## config.mk

```make
export PLATFORM = ihp-sg13g2
export DESIGN_NAME = niosmp_nios2_oci_dct_ctrl_flat
export DESIGN_NICKNAME = d
export VERILOG_FILES = /design/src/rtl/niosmp_nios2_oci_dct_ctrl_if.sv /design/src/rtl/niosmp_nios2_oci_dct_ctrl.sv /design/src/flat_wrapper.sv
export SDC_FILE = /design/constraint.sdc
export NUM_CORES = 1
export LEC_CHECK = 0
export BUFFER_PORTS_ARGS = -buffer_cell sg13g2_buf_1
export CAP_MARGIN = 10
export CORE_MARGIN = 20
export CORE_UTILIZATION = 60
export CTS_BUF_LIST = sg13g2_buf_8
export CTS_CLUSTER_SIZE = 7
export DETAILED_ROUTE_END_ITERATION = 10
export PLACE_DENSITY = 0.87
export SYNTH_ARGS = -nofsm -noshare
export SYNTH_HDL_FRONTEND = slang
export SYNTH_SLANG_ARGS = --single-unit
```

## constraint.sdc

```tcl
create_clock -name clk -period 3.5 [get_ports clk]
set_input_delay 0.35 -clock clk [delete_from_list [all_inputs] [get_ports clk]]
set_output_delay 0.35 -clock clk [all_outputs]
set_load 0.02 [all_outputs]
```

## src/rtl/niosmp_nios2_oci_dct_ctrl_if.sv

```systemverilog
// Frame input, session control and readout signals of the debug-trace capture controller.
// The master side drives frames, arm/trig and pops; the slave side is the controller.
interface niosmp_nios2_oci_dct_ctrl_if;
    logic [29:0] dct_buffer;
    logic [3:0]  dct_count;
    logic        dct_valid;
    logic        test_ending;
    logic        arm;
    logic        trig;
    logic        rd_req;
    logic [33:0] rd_data;
    logic        rd_valid;
    logic        rd_empty;
    logic        wrap_flag;
    logic [1:0]  state;
    logic [7:0]  drop_count;

    modport master (
        output dct_buffer, dct_count, dct_valid, test_ending, arm, trig, rd_req,
        input  rd_data, rd_valid, rd_empty, wrap_flag, state, drop_count
    );

    modport slave (
        input  dct_buffer, dct_count, dct_valid, test_ending, arm, trig, rd_req,
        output rd_data, rd_valid, rd_empty, wrap_flag, state, drop_count
    );
endinterface

```

## src/rtl/niosmp_nios2_oci_dct_ctrl.sv

```systemverilog
// Debug-trace capture: circular pre-trigger window, POSTTRIG frames after trigger, then FIFO readout.
// Pops return data one cycle after rd_req; no backpressure on frames (overflow overwrites or drops).
module niosmp_nios2_oci_dct_ctrl #(
    parameter int DEPTH    = 16,
    parameter int POSTTRIG = 8
) (
    input logic                         clk,
    input logic                         reset_n,
    niosmp_nios2_oci_dct_ctrl_if.slave  bus
);
    localparam int AW = $clog2(DEPTH);
    localparam logic [AW:0] FULL = (AW+1)'(DEPTH);
    localparam logic [AW:0] KEEP = (AW+1)'(DEPTH - POSTTRIG);
    localparam logic [AW:0] PT   = (AW+1)'(POSTTRIG);

    localparam logic [1:0] S_IDLE  = 2'd0;
    localparam logic [1:0] S_ARMED = 2'd1;
    localparam logic [1:0] S_POST  = 2'd2;
    localparam logic [1:0] S_DONE  = 2'd3;

    logic [1:0]    rst_sync_q;
    logic          rst_n;
    logic [1:0]    state_q, state_d;
    logic [AW-1:0] wptr_q, wptr_d, rptr_q, rptr_d, excess;
    logic [AW:0]   level_q, level_d, post_q, post_d;
    logic          wrap_q, wrap_d, rd_valid_q, rd_valid_d, mem_we, frame_ok;
    logic [7:0]    drop_q, drop_d;
    logic [33:0]   rd_data_q, rd_data_d;
    logic [33:0]   mem [DEPTH];

    // Assert asynchronously, release only on a clock edge.
    always_ff @(posedge clk or negedge reset_n) begin
        if (!reset_n) rst_sync_q <= '0;
        else          rst_sync_q <= {rst_sync_q[0], 1'b1};
    end
    assign rst_n = rst_sync_q[1];

    always_comb begin
        state_d    = state_q;
        wptr_d     = wptr_q;
        rptr_d     = rptr_q;
        level_d    = level_q;
        post_d     = post_q;
        wrap_d     = wrap_q;
        drop_d     = drop_q;
        rd_data_d  = rd_data_q;
        rd_valid_d = 1'b0;
        mem_we     = 1'b0;
        excess     = '0;
        frame_ok   = bus.dct_valid && (bus.dct_count != 4'd0);
        case (state_q)
            S_ARMED: begin
                if (frame_ok) begin
                    mem_we = 1'b1;
                    wptr_d = wptr_q + AW'(1);
                    if (level_q == FULL) begin
                        rptr_d = rptr_q + AW'(1);
                        wrap_d = 1'b1;
                    end else begin
                        level_d = level_q + (AW+1)'(1);
                    end
                end
                if (bus.test_ending) begin
                    state_d = S_DONE;
                end else if (bus.trig) begin
                    state_d = S_POST;
                    // Trim the pre-trigger history so all post-trigger frames fit without overwriting.
                    if (level_d > KEEP) begin
                        excess  = AW'(level_d - KEEP);
                        rptr_d  = rptr_d + excess;
                        level_d = KEEP;
                    end
                end
            end
            S_POST: begin
                if (frame_ok) begin
                    if (level_q == FULL) begin
                        if (drop_q != 8'hFF) drop_d = drop_q + 8'd1;
                    end else begin
                        mem_we  = 1'b1;
                        wptr_d  = wptr_q + AW'(1);
                        level_d = level_q + (AW+1)'(1);
                        post_d  = post_q + (AW+1)'(1);
                    end
                end
                if (bus.test_ending || post_d == PT) state_d = S_DONE;
            end
            S_DONE: begin
                if (bus.arm) begin
                    state_d = S_ARMED;
                    wptr_d  = '0;
                    rptr_d  = '0;
                    level_d = '0;
                    post_d  = '0;
                    wrap_d  = 1'b0;
                    drop_d  = '0;
                end else begin
                    if (frame_ok && drop_q != 8'hFF) drop_d = drop_q + 8'd1;
                    if (bus.rd_req && level_q != '0) begin
                        rd_data_d  = mem[rptr_q];
                        rd_valid_d = 1'b1;
                        rptr_d     = rptr_q + AW'(1);
                        level_d    = level_q - (AW+1)'(1);
                    end
                end
            end
            default: begin
                if (bus.arm) begin
                    state_d = S_ARMED;
                    wptr_d  = '0;
                    rptr_d  = '0;
                    level_d = '0;
                    post_d  = '0;
                    wrap_d  = 1'b0;
                    drop_d  = '0;
                end
            end
        endcase
    end

    always_ff @(posedge clk or negedge rst_n) begin
        if (!rst_n) begin
            state_q    <= S_IDLE;
            wptr_q     <= '0;
            rptr_q     <= '0;
            level_q    <= '0;
            post_q     <= '0;
            wrap_q     <= 1'b0;
            drop_q     <= '0;
            rd_data_q  <= '0;
            rd_valid_q <= 1'b0;
        end else begin
            state_q    <= state_d;
            wptr_q     <= wptr_d;
            rptr_q     <= rptr_d;
            level_q    <= level_d;
            post_q     <= post_d;
            wrap_q     <= wrap_d;
            drop_q     <= drop_d;
            rd_data_q  <= rd_data_d;
            rd_valid_q <= rd_valid_d;
        end
    end

    always_ff @(posedge clk) begin
        if (mem_we) mem[wptr_q] <= {bus.dct_count, bus.dct_buffer};
    end

    assign bus.rd_data    = rd_data_q;
    assign bus.rd_valid   = rd_valid_q;
    assign bus.rd_empty   = (level_q == '0);
    assign bus.wrap_flag  = wrap_q;
    assign bus.state      = state_q;
    assign bus.drop_count = drop_q;
endmodule

```

## src/flat_wrapper.sv

```systemverilog
// flat-port wrapper written by rule: the top's interface ports become plain ports
module niosmp_nios2_oci_dct_ctrl_flat 
#(
    parameter int DEPTH    = 16,
    parameter int POSTTRIG = 8
)
  (clk, reset_n, bus_dct_buffer, bus_dct_count, bus_dct_valid, bus_test_ending, bus_arm, bus_trig, bus_rd_req, bus_rd_data, bus_rd_valid, bus_rd_empty, bus_wrap_flag, bus_state, bus_drop_count);
  niosmp_nios2_oci_dct_ctrl_if bus_i ();
  input logic clk;
  input logic reset_n;
  input wire logic [$bits(bus_i.dct_buffer)-1:0] bus_dct_buffer;
  input wire logic [$bits(bus_i.dct_count)-1:0] bus_dct_count;
  input wire logic [$bits(bus_i.dct_valid)-1:0] bus_dct_valid;
  input wire logic [$bits(bus_i.test_ending)-1:0] bus_test_ending;
  input wire logic [$bits(bus_i.arm)-1:0] bus_arm;
  input wire logic [$bits(bus_i.trig)-1:0] bus_trig;
  input wire logic [$bits(bus_i.rd_req)-1:0] bus_rd_req;
  output wire logic [$bits(bus_i.rd_data)-1:0] bus_rd_data;
  output wire logic [$bits(bus_i.rd_valid)-1:0] bus_rd_valid;
  output wire logic [$bits(bus_i.rd_empty)-1:0] bus_rd_empty;
  output wire logic [$bits(bus_i.wrap_flag)-1:0] bus_wrap_flag;
  output wire logic [$bits(bus_i.state)-1:0] bus_state;
  output wire logic [$bits(bus_i.drop_count)-1:0] bus_drop_count;
  assign bus_i.dct_buffer = bus_dct_buffer;
  assign bus_i.dct_count = bus_dct_count;
  assign bus_i.dct_valid = bus_dct_valid;
  assign bus_i.test_ending = bus_test_ending;
  assign bus_i.arm = bus_arm;
  assign bus_i.trig = bus_trig;
  assign bus_i.rd_req = bus_rd_req;
  assign bus_rd_data = bus_i.rd_data;
  assign bus_rd_valid = bus_i.rd_valid;
  assign bus_rd_empty = bus_i.rd_empty;
  assign bus_wrap_flag = bus_i.wrap_flag;
  assign bus_state = bus_i.state;
  assign bus_drop_count = bus_i.drop_count;
  niosmp_nios2_oci_dct_ctrl #(.DEPTH(DEPTH), .POSTTRIG(POSTTRIG)) u_core (.clk(clk), .reset_n(reset_n), .bus(bus_i));
endmodule
```

==> results of run 1 <==
==> worst reg2reg max path, stage delays in order (launching register included) <==
cell and delay [ns]:
sg13g2_dfrbpq_1 0.22, sg13g2_buf_1 0.15, sg13g2_nor2_2 0.17, sg13g2_o21ai_1 0.26, sg13g2_inv_4 0.06, sg13g2_nand3_1 0.16
sg13g2_nor2_1 0.57, sg13g2_buf_2 0.35, sg13g2_buf_1 0.17, sg13g2_mux2_1 0.18
==> cell families after synthesis <==
kind of cell	Yosys count
mux	749
xor+xnor	18
simple gates	159
other cells	1
flops	610
buf+inv	239
compound gates	76
==> flip-flops by register name (all words and copies together) (netlist names) <==
signal	count
u_core.mem	544
u_core.bus.rd_data	34
u_core.bus.drop_count	8
u_core.level_q	5
u_core.post_q	5
u_core.rptr_q	4
u_core.wptr_q	4
u_core.bus.state	2
u_core.rst_sync_q	2
u_core.bus.rd_valid	1
u_core.bus.wrap_flag	1
==> synth_stat cells, drive strengths merged <==
cell type / n
xor2: 1
inv: 17
and4: 3
nand2: 27
mux2: 579
nand4: 1
tiehi: 1
or3: 1
buf: 222
nor2: 45
mux4: 170
a21o: 5
o21ai: 35
and3: 2
or4: 3
a221oi: 7
a22oi: 6
nand3: 19
nor3: 15
nand3b: 2
nor2b: 12
nor4: 6
xnor2: 17
nand2b: 9
dfrbpq: 610
a21oi: 23
or2: 1
and2: 13
==> cell type report <==
type	count	area, sq um
clock inverters	2	16.3
fillers	3528	27500
repair buffers	325	2410
inverters	17	99.8
multi-input cells	1002	19400
flip-flops and latches	610	29900
clock buffers	113	2670
tie cells	545	3960
==> through the flow <==
stage	hold slack [ns]	cells	cell area, sq um	utilization, %
3_3_place_gp	0.190	2499	55800	64.9
5_1_grt	0.124	2614	58500	68.0
6_report	0.175	2614	58500	68.0
2_1_floorplan	0.184	2396	56400	-
4_1_cts	0.139	2614	58500	68.0
3_5_place_dp	0.186	2499	55800	64.9
==> report_power, final <==
group	switching (mW)	total [mW]	internal (mW)
clock network	1.77	4.14	2.37
logic	1.93	4.95	3.03
registers	0.516	11.7	11.2
==> worst paths after layout <==
check                                      from  slack (ns)  cells past startpoint                     end
min in group clk             bus_dct_buffer[29]        0.19                      2       u_core.mem[7][29]
hold / removal                          reset_n        0.18                      1    u_core.rst_sync_q[1]
hold reg to reg            u_core.rst_sync_q[0]        0.20                      0    u_core.rst_sync_q[1]
setup / recovery            u_core.bus.state[1]        1.10                      9      u_core.mem[14][26]
max in group asynchronous  u_core.rst_sync_q[1]        2.32                      2  u_core.bus.rd_data[17]
setup reg to reg            u_core.bus.state[1]        1.10                      9      u_core.mem[14][26]
==> routing by layer <==
layer / routed length (um) / part of all wire (%) / GRT usage, %
Metal2: 50500 / 55 / 26.7
Metal3: 39200 / 43 / 16.2
Metal4: 2130 / 2.3 / 0.200
Metal5: 61 / 0.066 / 0
==> load_flow_metrics.sql, run 1 <==
INSERT INTO impl_metrics (metric_group, metric, value, unit) VALUES
('worst_setup_path', 'critPathTopFamily', 'simple AND/OR/NAND/NOR gates', ''),
('worst_setup_path', 'critical_path.endpoint_type', 'register', ''),
('synthesis', 'synth_comb_area_leader', 'multiplexers', ''),
('finish', 'mostFrequentLayoutCell', 'sg13g2_dfrbpq_1', ''),
('synthesis', 'synth_area_leaders', 'sg13g2_dfrbpq_1 (57%), sg13g2_mux2_1 (20%), sg13g2_mux4_1 (12%)', ''),
('finish', 'layout-area-overhead-vs-synth', '11.4', '%'),
('timing', 'fanout_violations', '1', ''),
('synthesis', 'yosys_warnings', '1', ''),
('finish', 'final_nets', '2647', ''),
('grt', 'grtUsageTotal', '10.5', '%'),
('synthesis', 'share_of_synthesized_cell_area_in_and_or_nand_and_nor_gates', '2.73', '%'),
('die', 'die_width', '336', 'um'),
('timing', 'rsz0062_at_grt', 'false', ''),
('finish', 'antenna_cells_inserted', '0', ''),
('pwr', 'irDropWorstVdd', '5.54', 'mV'),
('clock_tree', 'insertion_delay', '0.37', 'ns'),
('place', 'routabilityCongestion', '0.480', ''),
('timing', 'max_freq', '416', 'MHz'),
('timing', 'hold_viol', '0', ''),
('timing', 'finalClockSkew', '0.0136', 'ns'),
('die', 'tap_cells', '0', ''),
('synthesis', 'synthesized_instance_count', '1852', ''),
('synthesis', 'synth.cell_area', '52500', 'sq um'),
('routing', 'antenna_violating_nets_remaining', '0', ''),
('place', 'setup_ws_pre_cts', '0.760', 'ns'),
('pwr', 'p_per_area', '356', 'nW/um^2'),
('timing', 'fin_tns_setup', '0', 'ns'),
('clock_tree', 'worst_setup_hold_path_clk_slew', '0.03', 'ns'),
('routing', 'drt_iter0_drc', '884', ''),
('synthesis', 'synth_sequential_area_ratio', '56.9', '%'),
('pwr', 'leak_pwr', '2110', 'nW'),
('grt', 'antenna_found_initial', '0', ''),
('routing', 'route.final.wire_length', '91.8', 'mm'),
('worst_setup_path', 'worst-endpoint-arrival', '2.64', 'ns'),
('die', 'io_pins', '88', ''),
('synthesis', 'synth_seq_cells', '610', ''),
('routing', 'drt_first_pass_iters', '4', ''),
('clock_tree', 'postCtsHoldBufs', '0', ''),
('clock_tree', 'post_cts.repair.setup_buffers', '0', ''),
('job', 'drv_cap', '0', ''),
('synthesis', 'synth_top_area_share', '56.9', '%'),
('synthesis', 'synth_area_leader_cell', 'sg13g2_dfrbpq_1', ''),
('place', 'total_half_perimeter_wirelength_after_legalization_and_detailed_placement', '68.0', 'mm'),
('outcome', 'violations', 'fanout limit', ''),
('routing', 'viasPerCell', '6.41', ''),
('worst_setup_path', 'cell_repeated_most_along_the_worst_path', 'sg13g2_buf_1', ''),
('routing', 'route.detailed.wl_per_inst', '35.1', 'um'),
('worst_setup_path', 'worst_path_max_delay_cell', 'sg13g2_nor2_1', ''),
('clock_tree', 'cts_tree', 'built', ''),
('finish', 'highest_count_cells_in_the_layout_ignoring_fill_and_taps', 'sg13g2_dfrbpq_1 (610), sg13g2_mux2_1 (579), sg13g2_tiehi (545)', ''),
('die', 'die-area', '113000', 'sq um'),
('timing', 'finalWorstPathRequiredPeriod', '2.40', 'ns'),
('grt', 'overflow', '0', ''),
('finish', 'final_layout_size_suffix_gt1_share', '5.62', '%'),
('pwr', 'report.power.total', '20.8', 'mW'),
('worst_setup_path', 'crit_required', '3.74', 'ns'),
('die', 'std_cell_rows', '77', ''),
('worst_setup_path', 'worst_path_largest_cell_delay', '0.57', 'ns'),
('timing', 'report.final.slew_viol_count', '0', ''),
('grt', 'grt_max_degree', '17', ''),
('die', 'design.core.area', '85900', 'sq um'),
('timing', 'timing_worst_slew_pin_value', '0.676', 'ns'),
('synthesis', 'yosys.cell_types.count', '37', ''),
('worst_setup_path', 'start_kind', 'register', ''),
('place', 'place.port_buffers', '87', ''),
('worst_setup_path', 'ws_path_type', 'register to register', ''),
('outcome', 'run_status', 'finished, violations left', ''),
('clock_tree', 'cts.htree.levels', '4', ''),
('timing', 'slew_headroom', '73.0', '%'),
('clock_tree', 'clk_root_buffer_cell', 'sg13g2_buf_8', ''),
('clock_tree', 'clock_path_buffers', '3', '');
(Power assumes the default switching activity.)
==> run 2, diff against run 1 <==
Clock period 3.5 ns to 2.4 ns, I/O delays scaled along.
==> load_flow_metrics.sql, run 2 (synthesis gave the netlist of run 1 again) <==
INSERT INTO impl_metrics (metric_group, metric, value, unit) VALUES
('outcome', 'run_status', 'finished, violations left', ''),
('outcome', 'violations', 'fanout limit', ''),
('finish', 'highest_count_cells_in_the_layout_ignoring_fill_and_taps', 'sg13g2_dfrbpq_1 (610), sg13g2_mux2_1 (579), sg13g2_tiehi (545)', ''),
('hold_path', 'timing.hold.worst.class', 'input port to async pin', ''),
('timing', 'max_freq', '448', 'MHz'),
('worst_setup_path', 'worstPathMaxFanout', '8', ''),
('place', 'setup_ws_pre_cts', '0.157', 'ns'),
('die', 'die_width', '336', 'um'),
('routing', 'antenna_violating_nets_remaining', '0', ''),
('timing', 'fanout_violations', '1', ''),
('finish', 'final_nets', '2673', ''),
('grt', 'grt_max_degree', '17', ''),
('worst_setup_path', 'worst_r2r_endpoint', 'u_core.mem[7][19]', ''),
('routing', 'via_count', '16800', ''),
('die', 'die-area', '113000', 'sq um'),
('clock_tree', 'insertion_delay', '0.38', 'ns'),
('worst_setup_path', 'start_kind', 'register', ''),
('finish', 'final_layout_size_suffix_gt1_share', '7.99', '%'),
('die', 'io_pins', '88', ''),
('finish', 'layout-area-overhead-vs-synth', '12.4', '%'),
('grt', 'antenna_found_initial', '0', ''),
('finish', 'mostFrequentLayoutCell', 'sg13g2_dfrbpq_1', ''),
('worst_setup_path', 'ws_path_type', 'register to register', ''),
('clock_tree', 'cts_tree', 'built', ''),
('timing', 'timing_worst_slew_pin_value', '0.448', 'ns'),
('finish', 'antenna_cells_inserted', '0', ''),
('place', 'placement.cell_area', '56300', 'sq um'),
('timing', 'finalClockSkew', '0.0105', 'ns'),
('die', 'design.core.area', '85900', 'sq um'),
('timing', 'hold_slack', '0.0607', 'ns'),
('routing', 'drt_first_pass_iters', '4', ''),
('routing', 'route.final.wire_length', '91.0', 'mm'),
('routing', 'drc_errors', '0', ''),
('worst_setup_path', 'crit_required', '2.66', 'ns'),
('grt', 'vias_in_the_first_global_route', '18200', ''),
('finish', 'fin_area', '59000', 'sq um'),
('timing', 'finalWorstPathRequiredPeriod', '2.23', 'ns'),
('finish', 'largest_register_ffs', '544', ''),
('worst_setup_path', 'reg2reg_setup_slack', '0.17', 'ns'),
('finish', 'finalNonFillerCells', '2640', ''),
('timing', 'slew_headroom', '82.1', '%'),
('timing', 'hold_viol', '0', ''),
('grt', 'overflow', '0', ''),
('die', 'tap_cells', '0', ''),
('clock_tree', 'worst_setup_hold_path_clk_slew', '0.03', 'ns'),
('pwr', 'leak_pwr', '2090', 'nW'),
('clock_tree', 'cts-buffers-inserted', '105', ''),
('job', 'drv_cap', '0', ''),
('timing', 'finalSetupViolCount', '0', ''),
('clock_tree', 'post_cts.repair.setup_buffers', '0', ''),
('worst_setup_path', 'regToRegStartpoint', 'u_core.level_q[1]', ''),
('routing', 'route.detailed.wl_per_inst', '34.5', 'um'),
('place', 'placed_cells_incl_taps', '2524', ''),
('pwr', 'irDropWorstVdd', '9.90', 'mV'),
('timing', 'rsz0062_at_grt', 'false', ''),
('clock_tree', 'clkSinkCount', '610', ''),
('die', 'die_height', '336', 'um'),
('finish', 'register_with_the_highest_flop_count', 'u_core.mem', ''),
('worst_setup_path', 'critical_path.endpoint_type', 'register', ''),
('die', 'std_cell_rows', '77', ''),
('grt', 'grtUsageTotal', '10.5', '%'),
('timing', 'fin_tns_setup', '0', 'ns'),
('place', 'total_half_perimeter_wirelength_after_legalization_and_detailed_placement', '67.4', 'mm'),
('pwr', 'p_per_area', '516', 'nW/um^2'),
('timing', 'min_period_over_period', '93.0', '%'),
('clock_tree', 'clock_path_buffers', '3', ''),
('clock_tree', 'clk_root_buffer_cell', 'sg13g2_buf_8', ''),
('worst_setup_path', 'worst-endpoint-arrival', '2.49', 'ns'),
('timing', 'worst_slack', '0.168', 'ns'),
('worst_setup_path', 'reg2regPathDepth', '8', ''),
('routing', 'viasPerCell', '6.36', ''),
('grt', 'grt_first_pass_wirelength', '138', 'mm'),
('clock_tree', 'cts.htree.levels', '4', ''),
('die', 'initial_utilization', '61.1', '%'),
('timing', 'report.final.slew_viol_count', '0', ''),
('place', 'place.port_buffers', '87', ''),
('clock_tree', 'cts.repair.resized', '0', ''),
('routing', 'drt_iter0_drc', '828', ''),
('place', 'routabilityCongestion', '0.476', '');
run 2: changes by cell type in the layout (fill, tap and decap cells not counted), sizes merged:
| cell | before | now |
|---|---|---|
| dlygate4sd3 | 0 | 1 |
| buf | 438 | 463 |
run 2: layout make-up:
cell class / instances / area (sq um)
flip-flops and latches: 610 / 29900
fillers: 3463 / 26900
multi-input cells: 1002 / 19400
tie cells: 545 / 3960
repair buffers: 351 / 2930
clock buffers: 113 / 2670
inverters: 17 / 99.8
clock inverters: 2 / 16.3
run 2: how the worst max path moves through the flow:
stage                                     to  cells past startpoint              start  slack (ns)
final                      u_core.mem[7][19]                      8  u_core.level_q[1]        0.17
after global placement    u_core.mem[15][19]                      8  u_core.level_q[1]        0.29
after detailed placement   u_core.mem[13][3]                     10   bus_dct_count[2]        0.16
after CTS                  u_core.mem[7][19]                      8  u_core.level_q[1]        0.23
after floorplan             u_core.rptr_q[3]                     10   bus_dct_count[2]        0.82
after global routing       u_core.mem[7][19]                      8  u_core.level_q[1]        0.02
run 2: per-stage QoR:
step / util (%) / power [mW]
after CTS: 68.6 / 30.5
after global placement: 65.5 / 24.3
final: 68.6 / 30.5
after detailed placement: 65.5 / 24.5
after global routing: 68.6 / 31.4
after floorplan: - / 23.0
run 2: where the power goes:
group | switching, mW | internal, mW
clock | 2.59 | 3.46
combinational | 2.82 | 4.48
sequential | 0.736 | 16.4
total | 6.15 | 24.3
run 2: timing repair:
| action | 4_1_cts | 5_1_grt |
|---|---|---|
| hold buffers | 0 | 1 |
| endpoints found under the setup margin | 0 | 0 |
| endpoints found under the hold margin | 0 | 1 |
run 2: critical path: stages, from the launching register on:
cell and delay (ns):
sg13g2_dfrbpq_1 0.24, sg13g2_nor4_2 0.37, sg13g2_a21oi_1 0.16, sg13g2_o21ai_1 0.39, sg13g2_nor3_2 0.18, sg13g2_nand2_1 0.13
sg13g2_buf_2 0.22, sg13g2_buf_2 0.22, sg13g2_mux2_1 0.20
run 2: layer usage:
layer   GRT usage [%]  vias to the layer above  share of wire [%]  routed length [um]
Metal5              0                        -              0.026                  24
Metal1              -                     8464                  -                   -
Metal2           26.1                     7941                 54               49000
Metal3           16.4                      391                 43               39300
Metal4          0.438                        4                2.9                2620
==> run 3, diff against run 2 <==
==> constraint.sdc (replaced) <==
create_clock -name clk -period 2.4 [get_ports clk]
set_input_delay 0.6 -clock clk [delete_from_list [all_inputs] [get_ports clk]]
set_output_delay 0.6 -clock clk [all_outputs]
set_load 0.02 [all_outputs]
==> load_flow_metrics.sql, run 3 (synthesis gave the netlist of run 1 again) <==
INSERT INTO impl_metrics (metric_group, metric, value, unit) VALUES
('routing', 'drt_first_pass_iters', '5', ''),
('grt', 'overflow', '0', ''),
('finish', 'antenna_cells_inserted', '0', ''),
('routing', 'drc_errors', '0', ''),
('routing', 'route.final.wire_length', '91.4', 'mm'),
('outcome', 'violations', 'fanout limit', ''),
('finish', 'final_layout_size_suffix_gt1_share', '7.90', '%'),
('pwr', 'p_per_area', '516', 'nW/um^2'),
('die', 'initial_utilization', '61.1', '%'),
('finish', 'mostFrequentLayoutCell', 'sg13g2_dfrbpq_1', ''),
('worst_setup_path', 'crit_required', '2.66', 'ns'),
('finish', 'largest_register_ffs', '544', ''),
('finish', 'layout-area-overhead-vs-synth', '12.5', '%'),
('clock_tree', 'clock_path_buffers', '3', ''),
('grt', 'antenna_found_initial', '0', ''),
('pwr', 'leak_pwr', '2100', 'nW'),
('pwr', 'report.power.total', '30.5', 'mW'),
('timing', 'fin_tns_setup', '0', 'ns'),
('place', 'total_half_perimeter_wirelength_after_legalization_and_detailed_placement', '68.7', 'mm'),
('hold_path', 'timing.hold.worst.class', 'register to register', ''),
('die', 'die_height', '336', 'um'),
('worst_setup_path', 'worst-endpoint-arrival', '2.45', 'ns'),
('timing', 'timing_worst_slew_pin_value', '0.463', 'ns'),
('clock_tree', 'postCtsHoldBufs', '0', ''),
('worst_setup_path', 'ws_path_type', 'register to register', ''),
('timing', 'rsz0062_at_grt', 'false', ''),
('place', 'routabilityCongestion', '0.477', ''),
('clock_tree', 'worst_setup_hold_path_clk_slew', '0.03', 'ns'),
('timing', 'fanout_violations', '1', ''),
('clock_tree', 'cts.htree.levels', '4', ''),
('die', 'io_pins', '88', ''),
('finish', 'highest_count_cells_in_the_layout_ignoring_fill_and_taps', 'sg13g2_dfrbpq_1 (610), sg13g2_mux2_1 (579), sg13g2_tiehi (545)', ''),
('finish', 'nFillCells', '3421', ''),
('routing', 'via_count', '16800', ''),
('worst_setup_path', 'worstPathMaxFanout', '8', ''),
('clock_tree', 'cts.repair.resized', '0', ''),
('clock_tree', 'post_cts.repair.setup_buffers', '0', ''),
('die', 'die_width', '336', 'um'),
('routing', 'antenna_violating_nets_remaining', '0', ''),
('pwr', 'irDropWorstVdd', '8.46', 'mV'),
('grt', 'grt_max_degree', '17', ''),
('die', 'tap_cells', '0', ''),
('grt', 'vias_in_the_first_global_route', '18100', ''),
('place', 'place.port_buffers', '87', ''),
('die', 'die-area', '113000', 'sq um'),
('clock_tree', 'cts-buffers-inserted', '105', ''),
('clock_tree', 'insertion_delay', '0.39', 'ns'),
('grt', 'grt_first_pass_wirelength', '139', 'mm'),
('die', 'std_cell_rows', '77', ''),
('timing', 'max_freq', '456', 'MHz'),
('clock_tree', 'clkSinkCount', '610', ''),
('job', 'drv_cap', '0', ''),
('finish', 'final_nets', '2680', ''),
('clock_tree', 'cts_tree', 'built', ''),
('clock_tree', 'clk_root_buffer_cell', 'sg13g2_buf_8', ''),
('worst_setup_path', 'critical_path.endpoint_type', 'register', ''),
('routing', 'route.detailed.wl_per_inst', '34.5', 'um'),
('timing', 'slew_headroom', '81.5', '%'),
('timing', 'report.final.slew_viol_count', '0', ''),
('timing', 'finalWorstPathRequiredPeriod', '2.19', 'ns'),
('grt', 'grtUsageTotal', '10.6', '%'),
('timing', 'finalSetupViolCount', '0', ''),
('timing', 'finalClockSkew', '0.0183', 'ns'),
('timing', 'hold_viol', '0', ''),
('finish', 'register_with_the_highest_flop_count', 'u_core.mem', ''),
('routing', 'viasPerCell', '6.36', ''),
('routing', 'drt_iter0_drc', '816', ''),
('outcome', 'run_status', 'finished, violations left', ''),
('timing', 'min_period_over_period', '91.3', '%'),
('worst_setup_path', 'start_kind', 'register', ''),
('die', 'design.core.area', '85900', 'sq um'),
('worst_setup_path', 'reg2reg_setup_slack', '0.21', 'ns');
==> run 3: cell types whose count changed in the layout (fill, tap and decap cells not counted), sizes merged <==
| cell | delta |
|---|---|
| buf | +8 |
| dlygate4sd3 | -1 |
==> run 3: final cells by class <==
class | count | area [sq um] | share of cell area, %
clock buffer | 113 | 2670 | 4.51
clock inverter | 2 | 16.3 | 0.0277
inverter | 17 | 99.8 | 0.169
multi-input combinational | 1002 | 19400 | 32.9
sequential | 610 | 29900 | 50.6
tie | 545 | 3960 | 6.70
timing repair buffer | 358 | 3000 | 5.08
==> run 3: worst paths after layout <==
path | from | end | depth (start not counted)
worst max-delay path | u_core.level_q[1] | u_core.mem[15][16] | 8
max in group asynchronous | u_core.rst_sync_q[1] | u_core.level_q[4] | 3
worst min register to register | u_core.rst_sync_q[0] | u_core.rst_sync_q[1] | 0
worst max register to register | u_core.level_q[1] | u_core.mem[15][16] | 8
worst min-delay path | u_core.rst_sync_q[0] | u_core.rst_sync_q[1] | 0
min in group asynchronous | reset_n | u_core.rst_sync_q[1] | 1
==> run 3: critical path, cell delays in order, from the launching register on <==
cell and delay [ns]:
sg13g2_dfrbpq_1 0.23, sg13g2_nor4_2 0.34, sg13g2_a21oi_1 0.18, sg13g2_o21ai_1 0.34
sg13g2_nor3_2 0.16, sg13g2_nand3_1 0.12, sg13g2_buf_1 0.22, sg13g2_buf_2 0.26
sg13g2_mux2_1 0.21
==> run 3: per-layer routing <==
layer | vias up | global-route usage (%) | share of wire [%] | routed length [um]
Metal1 | 8482 | - | - | -
Metal3 | 322 | 16.6 | 43 | 39200
Metal2 | 8028 | 26.5 | 55 | 50200
Metal5 | - | 0 | 0.036 | 33
Metal4 | 4 | 0.106 | 2.1 | 1930
==> run 3: per-stage QoR <==
step	instances	hold slack (ns)	utilization (%)	area [sq um]	setup slack (ns)
final	2647	0.195	68.7	59100	0.208
after global routing	2647	0.201	68.7	59100	0.00779
after CTS	2647	0.199	68.7	59100	0.205
after detailed placement	2532	0.186	65.6	56400	0.0770
after global placement	2532	0.190	65.6	56400	0.109
after floorplan	2396	0.184	-	56400	0.457
==> run 3: where the power goes <==
group | switching (mW) | internal, mW
clock network | 2.60 | 3.46
registers | 0.754 | 16.4
logic | 2.82 | 4.49
